==> src/rtl/operation_sequencer_pkg.sv <==
// Shared definitions for the operation sequencer: widths, instruction field
// positions, opcode and FSM state encodings.
package operation_sequencer_pkg;

  localparam int DATA_WIDTH_DEF = 16;
  localparam int ADDR_WIDTH_DEF = 6;
  localparam int INSTR_WIDTH    = 16;

  // Instruction layout: opcode | RegA (dest + first source) | RegB
  localparam int OPC_MSB  = 15;
  localparam int OPC_LSB  = 12;
  localparam int REGA_MSB = 11;
  localparam int REGA_LSB = 6;
  localparam int REGB_MSB = 5;
  localparam int REGB_LSB = 0;

  typedef enum logic [3:0] {
    OP_NOP = 4'd0,
    OP_ADD = 4'd1,
    OP_SUB = 4'd2,
    OP_AND = 4'd3,
    OP_OR  = 4'd4,
    OP_XOR = 4'd5,
    OP_SHL = 4'd6,
    OP_SHR = 4'd7,
    OP_MUL = 4'd8,
    OP_MOV = 4'd9
  } opcode_e;

  typedef enum logic [2:0] {
    ST_IDLE  = 3'd0,
    ST_READ  = 3'd1,
    ST_EXEC  = 3'd2,
    ST_MUL   = 3'd3,
    ST_WRITE = 3'd4
  } state_e;

  // Opcodes 1..9 produce a result; 0 and the reserved 10..15 behave as NOP.
  function automatic logic op_writes(input logic [3:0] op);
    return (op != 4'(OP_NOP)) && (op <= 4'(OP_MOV));
  endfunction

endpackage

==> src/rtl/operation_sequencer_seq_multiplier.sv <==
// Radix-2 shift-add multiplier, one multiplier bit retired per cycle.
// o_product shows the accumulator including the bit being retired this
// cycle, so on the o_last cycle it already carries the final product.
module seq_multiplier
  import operation_sequencer_pkg::*;
#(
  parameter int WIDTH = DATA_WIDTH_DEF
) (
  input  logic               i_clk,
  input  logic               i_rst_n,
  input  logic               i_start,
  input  logic [WIDTH-1:0]   i_mcand,
  input  logic [WIDTH-1:0]   i_mplier,
  output logic               o_busy,
  output logic               o_last,
  output logic [2*WIDTH-1:0] o_product
);

  localparam int CNT_W = $clog2(WIDTH + 1);

  logic [2*WIDTH-1:0] r_mcand;
  logic [2*WIDTH-1:0] r_acc;
  logic [WIDTH-1:0]   r_mplier;
  logic [CNT_W-1:0]   r_cnt;
  logic [2*WIDTH-1:0] w_acc_next;

  // Add the shifted multiplicand when the current multiplier bit is set.
  always_comb begin
    w_acc_next = r_acc;
    if (r_mplier[0]) begin
      w_acc_next = r_acc + r_mcand;
    end
  end

  assign o_busy    = (r_cnt != '0);
  assign o_last    = (r_cnt == CNT_W'(1));
  assign o_product = w_acc_next;

  // Load operands on start, then shift one bit per cycle until the count expires.
  always_ff @(posedge i_clk or negedge i_rst_n) begin
    if (!i_rst_n) begin
      r_mcand  <= '0;
      r_acc    <= '0;
      r_mplier <= '0;
      r_cnt    <= '0;
    end else if (i_start) begin
      r_mcand  <= {{WIDTH{1'b0}}, i_mcand};
      r_mplier <= i_mplier;
      r_acc    <= '0;
      r_cnt    <= CNT_W'(WIDTH);
    end else if (o_busy) begin
      r_acc    <= w_acc_next;
      r_mcand  <= r_mcand << 1;
      r_mplier <= r_mplier >> 1;
      r_cnt    <= r_cnt - CNT_W'(1);
    end
  end

endmodule

==> src/rtl/operation_sequencer.sv <==
// Single-issue instruction sequencer driving a two-port register file.
//
//   state | meaning
//   IDLE  | ready for an instruction, addresses hold last value
//   READ  | register file addressed, operands captured at end of cycle
//   EXEC  | ALU result formed; MUL kicks off the shift-add multiplier
//   MUL   | 16 multiplier cycles, one bit each
//   WRITE | result written (unless NOP/reserved), Done pulses
module operation_sequencer
  import operation_sequencer_pkg::*;
#(
  parameter int DATA_WIDTH = DATA_WIDTH_DEF,
  parameter int ADDR_WIDTH = ADDR_WIDTH_DEF
) (
  input  logic                   i_Clock,
  input  logic                   i_nReset,
  input  logic                   i_InstrValid,
  output logic                   o_InstrReady,
  input  logic [INSTR_WIDTH-1:0] i_Instr,
  output logic [ADDR_WIDTH-1:0]  o_AddressA,
  output logic [ADDR_WIDTH-1:0]  o_AddressB,
  input  logic [DATA_WIDTH-1:0]  i_ReadDataA,
  input  logic [DATA_WIDTH-1:0]  i_ReadDataB,
  output logic [DATA_WIDTH-1:0]  o_WriteData,
  output logic                   o_WriteEnable,
  output logic                   o_Done,
  output logic                   o_Zero,
  output logic                   o_Carry
);

  state_e                  r_state;
  logic [3:0]              r_opcode;
  logic [ADDR_WIDTH-1:0]   r_addr_a;
  logic [ADDR_WIDTH-1:0]   r_addr_b;
  logic [DATA_WIDTH-1:0]   r_op_a;
  logic [DATA_WIDTH-1:0]   r_op_b;
  logic                    r_ready;
  logic                    r_we;
  logic                    r_done;
  logic [DATA_WIDTH-1:0]   r_wdata;
  logic                    r_zero;
  logic                    r_carry;

  logic [DATA_WIDTH:0]     w_sum;
  logic [DATA_WIDTH-1:0]   w_alu_result;
  logic                    w_alu_carry;
  logic                    w_mul_start;
  logic                    w_mul_busy;
  logic                    w_mul_last;
  logic [2*DATA_WIDTH-1:0] w_mul_product;
  logic [DATA_WIDTH-1:0]   w_mul_low;
  logic                    w_mul_carry;

  assign w_mul_start = (r_state == ST_EXEC) && (r_opcode == OP_MUL);
  assign w_mul_low   = w_mul_product[DATA_WIDTH-1:0];
  assign w_mul_carry = |w_mul_product[2*DATA_WIDTH-1:DATA_WIDTH];
  assign w_sum       = {1'b0, r_op_a} + {1'b0, r_op_b};

  seq_multiplier #(
    .WIDTH (DATA_WIDTH)
  ) u_mul (
    .i_clk     (i_Clock),
    .i_rst_n   (i_nReset),
    .i_start   (w_mul_start),
    .i_mcand   (r_op_a),
    .i_mplier  (r_op_b),
    .o_busy    (w_mul_busy),
    .o_last    (w_mul_last),
    .o_product (w_mul_product)
  );

  // Single-cycle ALU for every opcode except MUL; carry defaults to its held value.
  always_comb begin
    w_alu_result = '0;
    w_alu_carry  = r_carry;
    case (r_opcode)
      OP_ADD: begin
        w_alu_result = w_sum[DATA_WIDTH-1:0];
        w_alu_carry  = w_sum[DATA_WIDTH];
      end
      OP_SUB: begin
        w_alu_result = r_op_a - r_op_b;
        w_alu_carry  = (r_op_a < r_op_b);
      end
      OP_AND:  w_alu_result = r_op_a & r_op_b;
      OP_OR:   w_alu_result = r_op_a | r_op_b;
      OP_XOR:  w_alu_result = r_op_a ^ r_op_b;
      OP_SHL:  w_alu_result = r_op_a << r_op_b[3:0];
      OP_SHR:  w_alu_result = r_op_a >> r_op_b[3:0];
      OP_MOV:  w_alu_result = r_op_b;
      default: ;
    endcase
  end

  // Sequencer FSM with registered handshake, write strobe, result and flags.
  always_ff @(posedge i_Clock or negedge i_nReset) begin
    if (!i_nReset) begin
      r_state  <= ST_IDLE;
      r_opcode <= OP_NOP;
      r_addr_a <= '0;
      r_addr_b <= '0;
      r_op_a   <= '0;
      r_op_b   <= '0;
      r_ready  <= 1'b1;
      r_we     <= 1'b0;
      r_done   <= 1'b0;
      r_wdata  <= '0;
      r_zero   <= 1'b0;
      r_carry  <= 1'b0;
    end else begin
      r_we   <= 1'b0;
      r_done <= 1'b0;
      case (r_state)
        ST_IDLE: begin
          if (i_InstrValid) begin
            r_opcode <= i_Instr[OPC_MSB:OPC_LSB];
            r_addr_a <= i_Instr[REGA_MSB:REGA_LSB];
            r_addr_b <= i_Instr[REGB_MSB:REGB_LSB];
            r_ready  <= 1'b0;
            r_state  <= ST_READ;
          end
        end
        ST_READ: begin
          r_op_a  <= i_ReadDataA;
          r_op_b  <= i_ReadDataB;
          r_state <= ST_EXEC;
        end
        ST_EXEC: begin
          if (r_opcode == OP_MUL) begin
            r_state <= ST_MUL;
          end else begin
            r_state <= ST_WRITE;
            r_done  <= 1'b1;
            if (op_writes(r_opcode)) begin
              r_we    <= 1'b1;
              r_wdata <= w_alu_result;
              r_zero  <= (w_alu_result == '0);
              r_carry <= w_alu_carry;
            end
          end
        end
        ST_MUL: begin
          // o_product already includes the final bit on the last cycle.
          if (w_mul_last || !w_mul_busy) begin
            r_state <= ST_WRITE;
            r_done  <= 1'b1;
            r_we    <= 1'b1;
            r_wdata <= w_mul_low;
            r_zero  <= (w_mul_low == '0);
            r_carry <= w_mul_carry;
          end
        end
        ST_WRITE: begin
          r_state <= ST_IDLE;
          r_ready <= 1'b1;
        end
        default: begin
          r_state <= ST_IDLE;
          r_ready <= 1'b1;
        end
      endcase
    end
  end

  assign o_InstrReady  = r_ready;
  assign o_AddressA    = r_addr_a;
  assign o_AddressB    = r_addr_b;
  assign o_WriteData   = r_wdata;
  assign o_WriteEnable = r_we;
  assign o_Done        = r_done;
  assign o_Zero        = r_zero;
  assign o_Carry       = r_carry;

endmodule
==> config.mk <==
export PLATFORM = ihp-sg13g2
export DESIGN_NAME = operation_sequencer
export DESIGN_NICKNAME = d
export VERILOG_FILES = /design/src/rtl/operation_sequencer_pkg.sv /design/src/rtl/operation_sequencer_seq_multiplier.sv /design/src/rtl/operation_sequencer.sv
export SDC_FILE = /design/constraint.sdc
export NUM_CORES = 1
export LEC_CHECK = 0
export BUFFER_PORTS_ARGS = -buffer_cell sg13g2_buf_2
export CELL_PAD_IN_SITES_DETAIL_PLACEMENT = 2
export CELL_PAD_IN_SITES_GLOBAL_PLACEMENT = 2
export CORE_MARGIN = 20
export CORE_UTILIZATION = 37
export CTS_CLUSTER_DIAMETER = 30
export DETAILED_ROUTE_END_ITERATION = 10
export HOLD_SLACK_MARGIN = 0.08
export PLACE_DENSITY_LB_ADDON = 0.1
export SLEW_MARGIN = 20
export SYNTH_ARGS = -nofsm -noshare
export SYNTH_HDL_FRONTEND = slang
export SYNTH_SLANG_ARGS = --single-unit
export TNS_END_PERCENT = 5
==> constraint.sdc <==
create_clock -name i_Clock -period 5 [get_ports i_Clock]
set_input_delay 1 -clock i_Clock [delete_from_list [all_inputs] [get_ports i_Clock]]
set_output_delay 1 -clock i_Clock [all_outputs]
set_load 0.05 [all_outputs]
==> results by group, run 1 <==
STA
  • Setup repair after global routing missed its margin: no
  • Max-Slew Margin vs Limit: 0.6947
  • Sum of negative setup slack: 0 ns
  • Final Slew Violations: 0
  • Fraction of the cycle the final worst path needs: 0.6435
  • Final-report hold violation count: 0
  • Achievable Freq: 0.3108 GHz
  • Max-fanout violation count: 1
  • Worst Skew: 0.02370 ns
  • Post-layout minimum cycle time: 3.218 ns
  • Transition time of the tightest slew-check pin: 0.7656 ns
  • Setup-failing EPs final: 0

Min path
  • Hold-critical path depth: 2
  • Endpoint of the worst hold path: o_WriteData[0]
  • Type of the worst min-delay path: reg2reg
  • Worst hold path startpoint: o_WriteData[0]

Floorplan
  • Number of well-tap cells placed: 0
  • Core region area: 66,750 um^2
  • Initial cell density of the core: 0.3755
  • Floorplan die width: 300.3 um
  • Area of the die: 90,160 um^2
  • # rows: 68
  • Chip height: 300.3 um
  • Number of ports placed on the die boundary: 84

Finish
  • Area of all placed cells without fillers: 26,510 um^2
  • Area of the multi-input gates: 14,910 um^2
  • Number of nets in the layout: 2,012
  • Fraction of layout cells with a size suffix above 1: 0.07136
  • Post-Layout Cell Count: 1,962
  • Utilization after layout: 0.3972
  • Number of fill cells: 4,656
  • Footprint of the flip-flops and latches: 7691 um^2
  • Area growth, synth to finish: 5.770%
  • Ant. Diodes: 0

Drt
  • Residual DRC count: 0
  • WL per Instance: 37.39 um
  • Total number of vias: 13,550
  • First-pass iteration count of the detailed router: 4
  • Starting DRC count in detailed routing: 717
  • Total routed wirelength: 73,360 um
  • Drt via density: 6.904
  • Final antenna-violating net count: 0

CTS
  • Resized Gates After CTS: 0
  • CTS clk-pin slew, worst paths: 0.03 ns
  • Post-CTS Hold Fix Bufs: 0
  • CTS sink count: 157
  • TritonCTS clock tree: done
  • Clock insertion delay at the later pin of the skew report: 0.40 ns
  • Buffer count from post-CTS setup fixing: 0
  • Clock Tree Root: buf_8
  • Maximum number of buffers from clock root to sink: 3
  • Number of CTS-inserted buffers: 49
  • H-tree depth reported by CTS: 5

Synthesis
  • Mean instance size in the synthesized netlist: 13.16 um^2
  • Mapped Cells: 1,904
  • Sequential element share of the synthesized area: 0.3069
  • Distinct cells, synth: 34
  • Synth area leaders: dfrbpq_1 (31%), mux2_1 (6.9%), nand2_1 (6.8%)
  • Cell taking the most area after synthesis: dfrbpq_1
  • Post-synth top area share: 0.3069
  • Net Count, Synth: 1,955
  • Yosys Warn Count: 1
  • Most numerous cell in the Yosys netlist: nand2_1
  • Dominant synthesized flop cell: dfrbpq_1
  • Most frequent cells after synthesis: nand2_1 (234), buf_1 (204), o21ai_1 (187)
  • Post-synthesis register bit count: 157
  • Summed instance area of the synthesized netlist: 25,060 um^2

GRT
  • All-Layer GR Usage: 0.1069
  • Number of antenna violations at the first check in global routing: 0
  • GRT overflow: 0
  • Maximum number of pins on one net before global-route repair: 17
  • Number of global-route vias before repair: 14,560
  • Wire length of the first global-routing pass: 110,700 um

Flow run
  • Max-cap check violation count: 0

Run status
  • Status: finished with violations
  • Failing checks: max-fanout violations

Critical path
  • Number of cells on the worst reg-to-reg path: 17
  • Endpoint of the worst-slack reg-to-reg timing path: o_Zero
  • WP data required: 5.26 ns
  • Worst Setup Path Type: reg2reg
  • Worst Setup Start Kind: register
  • Sequence of cells on the critical path: buf_1 -> buf_1 -> buf_1 -> buf_1 -> mux2_1 -> mux2_1 -> mux2_1 -> mux2_1 -> and2_1 -> or3_1 -> nor4_1 -> and2_1 -> nand4_1 -> nor4_1 -> nand4_1 -> or4_1 -> o21ai_1
  • Largest delay share family, worst path: simple AND/OR/NAND/NOR gates
  • Critical path arrival: 3.47 ns
  • Peak fanout along the critical path: 8
  • Crit-path slowest cell: buf_1
  • Endpoint kind of the worst setup timing path: register
  • Worst setup slack for register-to-register paths: 1.78 ns
  • Worst stage delay on the critical path: 0.28 ns
  • R2r startpoint: r_op_b[0]
  • Critical path buffer and inverter count: 4

Placement
  • Placed Cells incl. Taps: 1,910
  • Placed instance area: 24,990 um^2
  • GPL Wtd Cong: 0.4928
  • Port buffer count: 83
  • Post-DP HPWL: 58,680 um

Pwr
  • Power density over the cells: 336.3 nW/um^2
  • Highest ir drop seen on vdd: 0.01370 V
  • Leakage power summed over all cells: 2581 nW
-- report_power, final --
group	internal (mW)	switching (mW)
combinational	1.74	2.94
clock	0.952	0.477
sequential	2.39	0.408
-- sequential cells by signal, indices dropped and copies added, names as in the netlist, 3 cells and up --
name / cells
u_mul.r_acc: 32
u_mul.r_mcand: 32
o_WriteData: 16
r_op_a: 16
r_op_b: 16
u_mul.r_mplier: 16
o_AddressA: 6
o_AddressB: 6
u_mul.r_cnt: 5
r_opcode: 4
r_state: 3
-- worst reg2reg max path, delay by kind of cell, from the launching register on --
kind,cells,stage delay [ns]
simple gates,8,1.12
buf+inv,4,0.99
mux,4,0.65
flops,1,0.24
compound gates,1,0.08
-- layer usage --
| layer | vias up | global-route usage | wire length (um) |
|---|---|---|---|
| Metal5 | - | 0 | 40 |
| Metal2 | 6560 | 0.2686 | 39260 |
| Metal3 | 243 | 0.1681 | 32120 |
| Metal1 | 6738 | - | - |
| Metal4 | 5 | 0.001192 | 1938 |
-- cell usage in the layout (no fill, tap or decap), types with 28 or more instances in the layout --
cell	count
nor2_1	176
nor3_1	49
buf_8	33
buf_1	179
nand2b_1	39
a21oi_1	156
a221oi_1	48
nand2_1	234
inv_1	61
and2_1	53
buf_2	83
xor2_1	35
a22oi_1	35
o21ai_1	187
mux2_1	96
a21o_1	40
or2_1	28
nand4_1	28
nand3_1	38
dfrbpq_1	157
xnor2_1	71
-- cells by family (layout without fill, tap and decap cells) --
logic type,count (synthesis),in the layout,share of synthesized area
compound gates,468,468,0.1885
xor+xnor,106,106,0.06139
buf+inv,317,375,0.09831
flops,157,157,0.3069
mux,110,110,0.09078
simple gates,746,746,0.2541
-- through the flow --
step	hold WS (ns)	power, mW	worst slack, ns
after floorplan	0.2616	6.119	2.725
after global placement	0.2715	7.351	1.836
after detailed placement	0.2759	7.454	1.810
after CTS	0.2829	8.912	1.774
after global routing	0.3009	9.501	1.524
final	0.2792	8.915	1.782
-- area by class of cell --
class	instances	area share
clock inverter	3	0.0006160
timing repair buffer	262	0.07741
multi-input combinational	1430	0.5624
sequential	157	0.2901
clock buffer	49	0.05674
inverter	61	0.01273
-- how the worst max path moves through the flow --
stage                     cells past startpoint       to             start
final                                        17   o_Zero         r_op_b[0]
after global routing                         13  o_Carry  u_mul.r_mcand[0]
after CTS                                    13  o_Carry  u_mul.r_mcand[0]
after detailed placement                     13  o_Carry    u_mul.r_acc[0]
after global placement                       13  o_Carry    u_mul.r_acc[0]
after floorplan                              17  o_Carry    u_mul.r_acc[0]
Note: power is estimated with default switching activity, not from simulation.
==> run 2, diff against run 1 <==
- clock period: 5 -> 3.1 ns (I/O delays scaled with it)
==> run 2 against run 1 <==
  * The run still ends with max-fanout violations unresolved
  * Largest cell class unchanged
  * Hold slack better by 0.00082 ns
  * Register-to-register slack worse by 1.5 ns
  * Sequential power is 62% higher
  * Clock skew is 0.016 ns lower
  * Maximum frequency is 13% higher
  * Cell area is 1.3% higher
  * Via count is 1.4% higher
  * Combinational power is 63% higher
  * Total power is 62% higher
  * Critical path type unchanged
  * Die area stayed put
  * Sequential cell count stayed put
  * Utilization is 0.52 points higher
==> results by group, run 2 (synthesis results as in run 1) <==
Drt
  • Total routed wirelength: 73,760 um (+0.55%)
  • Final antenna-violating net count: 0 (unchanged)
  • Total number of vias: 13,740 (+1.4%)
  • WL per Instance: 36.79 um (-1.6%)
  • Starting DRC count in detailed routing: 786 (+9.6%)
  • First-pass iteration count of the detailed router: 4 (unchanged)
  • Residual DRC count: 0 (unchanged)
  • Drt via density: 6.851 (-0.77%)

STA
  • Sum of negative setup slack: 0 ns (unchanged)
  • Setup-failing EPs final: 0 (unchanged)
  • Transition time of the tightest slew-check pin: 0.7830 ns (+0.01736 ns)
  • Fraction of the cycle the final worst path needs: 0.9215 (+0.2780)
  • Worst Skew: 0.008135 ns (-0.01556 ns)
  • Max-fanout violation count: 1 (unchanged)
  • Final-report hold violation count: 0 (unchanged)
  • Post-layout minimum cycle time: 2.857 ns (-0.3611 ns)
  • Setup repair after global routing missed its margin: no
  • Max-Slew Margin vs Limit: 0.6877 (-0.006923)
  • Achievable Freq: 0.3501 GHz (+13%)
  • Final Slew Violations: 0 (unchanged)

Floorplan
  • Chip height: 300.3 um (unchanged)
  • Initial cell density of the core: 0.3755 (unchanged)
  • Number of ports placed on the die boundary: 84 (unchanged)
  • Area of the die: 90,160 um^2 (unchanged)
  • Core region area: 66,750 um^2 (unchanged)
  • # rows: 68 (unchanged)
  • Number of well-tap cells placed: 0 (unchanged)
  • Floorplan die width: 300.3 um (unchanged)

Critical path
  • Worst setup slack for register-to-register paths: 0.24 ns (-1.54 ns)
  • Number of cells on the worst reg-to-reg path: 12 (-5)
  • Critical path arrival: 3.12 ns (-0.35 ns)
  • Worst Setup Start Kind: register
  • Endpoint kind of the worst setup timing path: register
  • Worst Setup Path Type: reg2reg
  • WP data required: 3.36 ns (-1.90 ns)
  • Endpoint of the worst-slack reg-to-reg timing path: o_Carry
  • Peak fanout along the critical path: 4 (-4)
  • R2r startpoint: u_mul.r_mcand[10]

Pwr
  • Power, Total: 14.44 mW (+62%)
  • Fraction of power consumed by the clock network: 0.159 (-0.002)
  • Pint: 8.274 mW (+63%)
  • Highest ir drop seen on vdd: 0.01957 V (+43%)
  • Switching power: 6.160 mW (+61%)
  • Power density over the cells: 537.5 nW/um^2 (+60%)
  • Power share of the sequential group: 0.314 (about the same)
  • Leakage power summed over all cells: 2561 nW (-0.76%)
  • Switching share of total power: 0.4267 (-0.002686)
  • Share of power burned in combinational logic: 0.527 (+0.002)

Finish
  • Most used cells in the layout excluding fill and tap cells: nand2_1 (234), buf_1 (211), o21ai_1 (187)
  • Area growth, synth to finish: 7.160%
  • Number of nets in the layout: 2,055 (+2.1%)
  • Top Registers: u_mul.r_acc: 32 flops, u_mul.r_mcand: 32 flops
  • Ant. Diodes: 0 (unchanged)
  • Fraction of layout cells with a size suffix above 1: 0.07531 (+0.003956)
  • Most common library cell in the layout ignoring fill and taps: nand2_1

GRT
  • Maximum number of pins on one net before global-route repair: 17 (unchanged)
  • Number of antenna violations at the first check in global routing: 0 (unchanged)
  • All-Layer GR Usage: 0.1063 (-0.0005811)
  • Wire length of the first global-routing pass: 110,000 um (-0.59%)
  • GRT overflow: 0 (unchanged)
  • Number of global-route vias before repair: 14,480 (-0.53%)

Min path
  • Type of the worst min-delay path: reg2reg
  • Worst hold path startpoint: o_WriteData[8]
  • Hold-critical path depth: 2 (unchanged)
  • Endpoint of the worst hold path: o_WriteData[8]

Flow run
  • Max-cap check violation count: 0 (unchanged)

Placement
  • GPL Wtd Cong: 0.4894 (-0.69%)
  • Post-DP HPWL: 59,380 um (+1.2%)
  • Port buffer count: 83 (unchanged)

Run status
  • Failing checks: max-fanout violations
  • Status: finished with violations

CTS
  • CTS clk-pin slew, worst paths: 0.03 ns (about the same)
  • H-tree depth reported by CTS: 5 (unchanged)
  • Clock insertion delay at the later pin of the skew report: 0.39 ns (about the same)
  • Clock Tree Root: buf_8
  • CTS sink count: 157 (unchanged)
  • TritonCTS clock tree: done
  • Maximum number of buffers from clock root to sink: 3 (unchanged)
  • Number of CTS-inserted buffers: 49 (unchanged)
run 2: cell count changes in the layout (fill, tap and decap cells not counted):
cell / change
buf_1: +32
buf_2: +8
buf_4: +3
run 2: critical path, stage by stage (launching register included):
cell and delay, ns:
dfrbpq_1 0.20, xor2_1 0.21, nand3_1 0.20, nor4_1 0.34
a221oi_1 0.33, nor2_1 0.28, mux2_1 0.23, xnor2_1 0.10
nor4_1 0.17, nand4_1 0.19, nor4_1 0.20, and4_1 0.20
a21oi_1 0.07
run 2: cell type report:
class	instances	area (um^2)
clock buffer	49	1504
clock inverter	3	16.33
fill	4651	39890
inverter	61	337.5
multi-input combinational	1430	14910
sequential	157	7691
timing repair buffer	305	2400
run 2: timing repair:
| item | in CTS | in global routing |
|---|---|---|
| setup buffers | 0 | 5 |
| hold buffers | 0 | 0 |
| endpoints found under the setup margin | 0 | 4 |
| gates resized for setup | 0 | 0 |
run 2: stage by stage:
| step | worst slack (ns) | instances | instance area (um^2) | hold WS [ns] | util |
|---|---|---|---|---|---|
| 2_1_floorplan | 0.8254 | 1904 | 25060 | 0.2616 | - |
| 3_3_place_gp | 0.07009 | 1948 | 25290 | 0.2716 | 0.3788 |
| 3_5_place_dp | 0.03071 | 1948 | 25290 | 0.2775 | 0.3788 |
| 4_1_cts | 0.03134 | 2000 | 26810 | 0.2844 | 0.4016 |
| 5_1_grt | 0.01215 | 2005 | 26860 | 0.2915 | 0.4024 |
| 6_report | 0.2433 | 2005 | 26860 | 0.2800 | 0.4024 |
run 2: worst max path at each step:
| stage | start | end | slack [ns] |
|---|---|---|---|
| after floorplan | u_mul.r_acc[0] | o_Carry | 0.83 |
| after global placement | u_mul.r_mcand[0] | o_Carry | 0.07 |
| after detailed placement | u_mul.r_acc[0] | o_Carry | 0.03 |
| after CTS | u_mul.r_mcand[0] | o_Carry | 0.03 |
| after global routing | u_mul.r_mcand[14] | o_Carry | 0.01 |
| final | u_mul.r_mcand[10] | o_Carry | 0.24 |
run 2: power by group through the flow:
stage | logic, mW | clock network (mW) | registers, mW
2_1_floorplan | 5.58 | 0 | 4.29
3_3_place_gp | 7.39 | 0 | 4.53
3_5_place_dp | 7.53 | 0 | 4.55
4_1_cts | 7.58 | 2.33 | 4.53
5_1_grt | 8.32 | 2.42 | 4.62
6_report | 7.61 | 2.30 | 4.53
run 2: metal layers:
metal | share of wire | up-vias | routed length [um] | GRT usage
Metal1 | - | 6830 | - | -
Metal2 | 0.54 | 6708 | 39740 | 0.2664
Metal3 | 0.44 | 192 | 32570 | 0.1682
Metal4 | 0.019 | 6 | 1383 | 0.0006676
Metal5 | 0.00084 | - | 62 | 0
==> run 3, diff against run 2 <==
- clock period: 3.1 -> 3.37 ns (I/O delays scaled with it)
==> run 3 against run 2 <==
  * The flow still finishes with violations (max-fanout violations)
  * Wire length is 0.53% higher
  * Sequential share of layout area grew 0.21 points
  * Largest power group unchanged
  * First-iteration DRC count shrank 15%
  * Count of clock-buffer cells in the layout unchanged
  * Final cell count decreased by 1.2%
  * Hold slack gained 0.0015 ns
  * Total power down 8.3%
  * Global-route usage increased by 0.14 points
  * Via count fell by 0.60%
  * Largest cell class unchanged
  * Cell area shrank 0.74%
==> results by group, run 3 (synthesis results as in run 1) <==
STA
  • Max-fanout violation count: 1 (unchanged)
  • Final-report hold violation count: 0 (unchanged)
  • Achievable Freq: 0.3304 GHz (-5.6%)
  • Transition time of the tightest slew-check pin: 0.7900 ns (+0.007008 ns)
  • Setup-failing EPs final: 0 (unchanged)
  • Max-Slew Margin vs Limit: 0.6849 (-0.002795)
  • Fraction of the cycle the final worst path needs: 0.8981 (-0.02341)
  • Setup repair after global routing missed its margin: no
  • Worst Hold Slack: 0.2816 ns (+0.001515 ns)
  • Final WS setup: 0.3434 ns (+0.1001 ns)
  • Final Slew Violations: 0 (unchanged)
  • Post-layout minimum cycle time: 3.027 ns (+0.1699 ns)
  • Sum of negative setup slack: 0 ns (unchanged)
  • Worst Skew: 0.01426 ns (+0.006128 ns)

Placement
  • Post-DP HPWL: 59,730 um (+0.58%)
  • Placed Cells incl. Taps: 1,928 (-1.0%)
  • Worst slack, placed: 0.3423 ns (+0.3116 ns)
  • Port buffer count: 83 (unchanged)
  • Placed instance area: 25,140 um^2 (-0.57%)
  • GPL Wtd Cong: 0.4953 (+1.2%)

CTS
  • Resized Gates After CTS: 0 (unchanged)
  • H-tree depth reported by CTS: 5 (unchanged)
  • Number of CTS-inserted buffers: 49 (unchanged)
  • Clock Tree Root: buf_8
  • TritonCTS clock tree: done
  • CTS clk-pin slew, worst paths: 0.03 ns (about the same)
  • Buffer count from post-CTS setup fixing: 0 (unchanged)
  • Post-CTS Hold Fix Bufs: 0 (unchanged)
  • Clock insertion delay at the later pin of the skew report: 0.39 ns (about the same)
  • Maximum number of buffers from clock root to sink: 3 (unchanged)
  • CTS sink count: 157 (unchanged)

Floorplan
  • Number of well-tap cells placed: 0 (unchanged)
  • # rows: 68 (unchanged)
  • Area of the die: 90,160 um^2 (unchanged)
  • Floorplan die width: 300.3 um (unchanged)
  • Initial cell density of the core: 0.3755 (unchanged)
  • Core region area: 66,750 um^2 (unchanged)
  • Number of ports placed on the die boundary: 84 (unchanged)
  • Chip height: 300.3 um (unchanged)

Drt
  • WL per Instance: 37.45 um (+1.8%)
  • Total number of vias: 13,650 (-0.60%)
  • Total routed wirelength: 74,150 um (+0.53%)
  • Residual DRC count: 0 (unchanged)
  • Routed wire length on Metal3: 32,780 um (+0.66%)
  • First-pass iteration count of the detailed router: 5 (+1)
  • Final antenna-violating net count: 0 (unchanged)
  • Starting DRC count in detailed routing: 667 (-15%)
  • Metal2 WL: 39,400 um (-0.86%)
  • Drt via density: 6.895 (+0.65%)
  • Metal4 layer wire length in the routed design: 1947 um (+41%)

Critical path
  • Endpoint kind of the worst setup timing path: register
  • Number of cells on the worst reg-to-reg path: 14 (+2)
  • Peak fanout along the critical path: 6 (+2)
  • Worst Setup Path Type: reg2reg
  • WP data required: 3.64 ns (+0.28 ns)
  • Critical path arrival: 3.29 ns (+0.17 ns)
  • Worst Setup Start Kind: register

GRT
  • Number of global-route vias before repair: 14,530 (+0.32%)
  • Maximum number of pins on one net before global-route repair: 17 (unchanged)
  • All-Layer GR Usage: 0.1077 (+0.001352)
  • Number of antenna violations at the first check in global routing: 0 (unchanged)
  • GRT overflow: 0 (unchanged)
  • Wire length of the first global-routing pass: 111,300 um (+1.2%)

Finish
  • Number of nets in the layout: 2,030 (-1.2%)
  • Most common library cell in the layout ignoring fill and taps: nand2_1
  • Most used cells in the layout excluding fill and tap cells: nand2_1 (234), buf_1 (192), o21ai_1 (187)
  • Fraction of layout cells with a size suffix above 1: 0.07323 (-0.002079)
  • Top Registers: u_mul.r_acc: 32 flops, u_mul.r_mcand: 32 flops
  • Area of all placed cells without fillers: 26,660 um^2 (-0.74%)
  • Utilization after layout: 0.3994 (-0.002963)
  • Area growth, synth to finish: 6.370%
  • Ant. Diodes: 0 (unchanged)
  • Post-Layout Cell Count: 1,980 (-1.2%)

Run status
  • Failing checks: max-fanout violations
  • Status: finished with violations

Flow run
  • Max-cap check violation count: 0 (unchanged)

Min path
  • Type of the worst min-delay path: reg2reg
  • Hold-critical path depth: 2 (unchanged)

Pwr
  • Leakage power summed over all cells: 2569 nW (+0.29%)
  • Highest ir drop seen on vdd: 0.007783 V (-60%)
  • Power, Total: 13.23 mW (-8.3%)
  • Power density over the cells: 496.3 nW/um^2 (-7.7%)
-- run 3: layout make-up --
class                      instances  area [um^2]
clock buffer                      49         1504
clock inverter                     3        16.33
fill                            4659        40090
inverter                          61        337.5
multi-input combinational       1430        14910
sequential                       157         7691
timing repair buffer             280         2203
-- run 3: final timing paths --
path	from	to	slack (ns)
max in group asynchronous	i_nReset	o_WriteData[6]	1.98
hold / removal	o_WriteData[6]	o_WriteData[6]	0.28
min in group asynchronous	i_nReset	u_mul.r_cnt[4]	0.55
setup reg to reg	u_mul.r_acc[0]	o_Carry	0.34
setup / recovery	u_mul.r_acc[0]	o_Carry	0.34
hold reg to reg	o_WriteData[6]	o_WriteData[6]	0.28
-- run 3: routing by layer --
layer / global-route usage / up-vias / part of all wire
Metal4: 0.0002861 / 2 / 0.026
Metal1: - / 6777 / -
Metal5: 0 / - / 0.00020
Metal3: 0.1705 / 253 / 0.44
Metal2: 0.2700 / 6621 / 0.53
-- run 3: worst max-delay path, cell delays in order, from the launching register on --
cell and delay [ns]:
dfrbpq_1 0.25, nand3_1 0.14, a221oi_1 0.30, o21ai_1 0.28
o21ai_1 0.14, buf_1 0.17, a221oi_1 0.23, nor2_1 0.28
mux2_1 0.23, xnor2_1 0.10, nor4_1 0.16, nand4_1 0.19
nor4_1 0.20, and4_1 0.19, a21oi_1 0.07
-- run 3: power breakdown --
part           switching (mW)  internal, mW
logic                    4.37          2.62
clock network           0.689          1.41
registers               0.590          3.55
total                    5.65          7.58
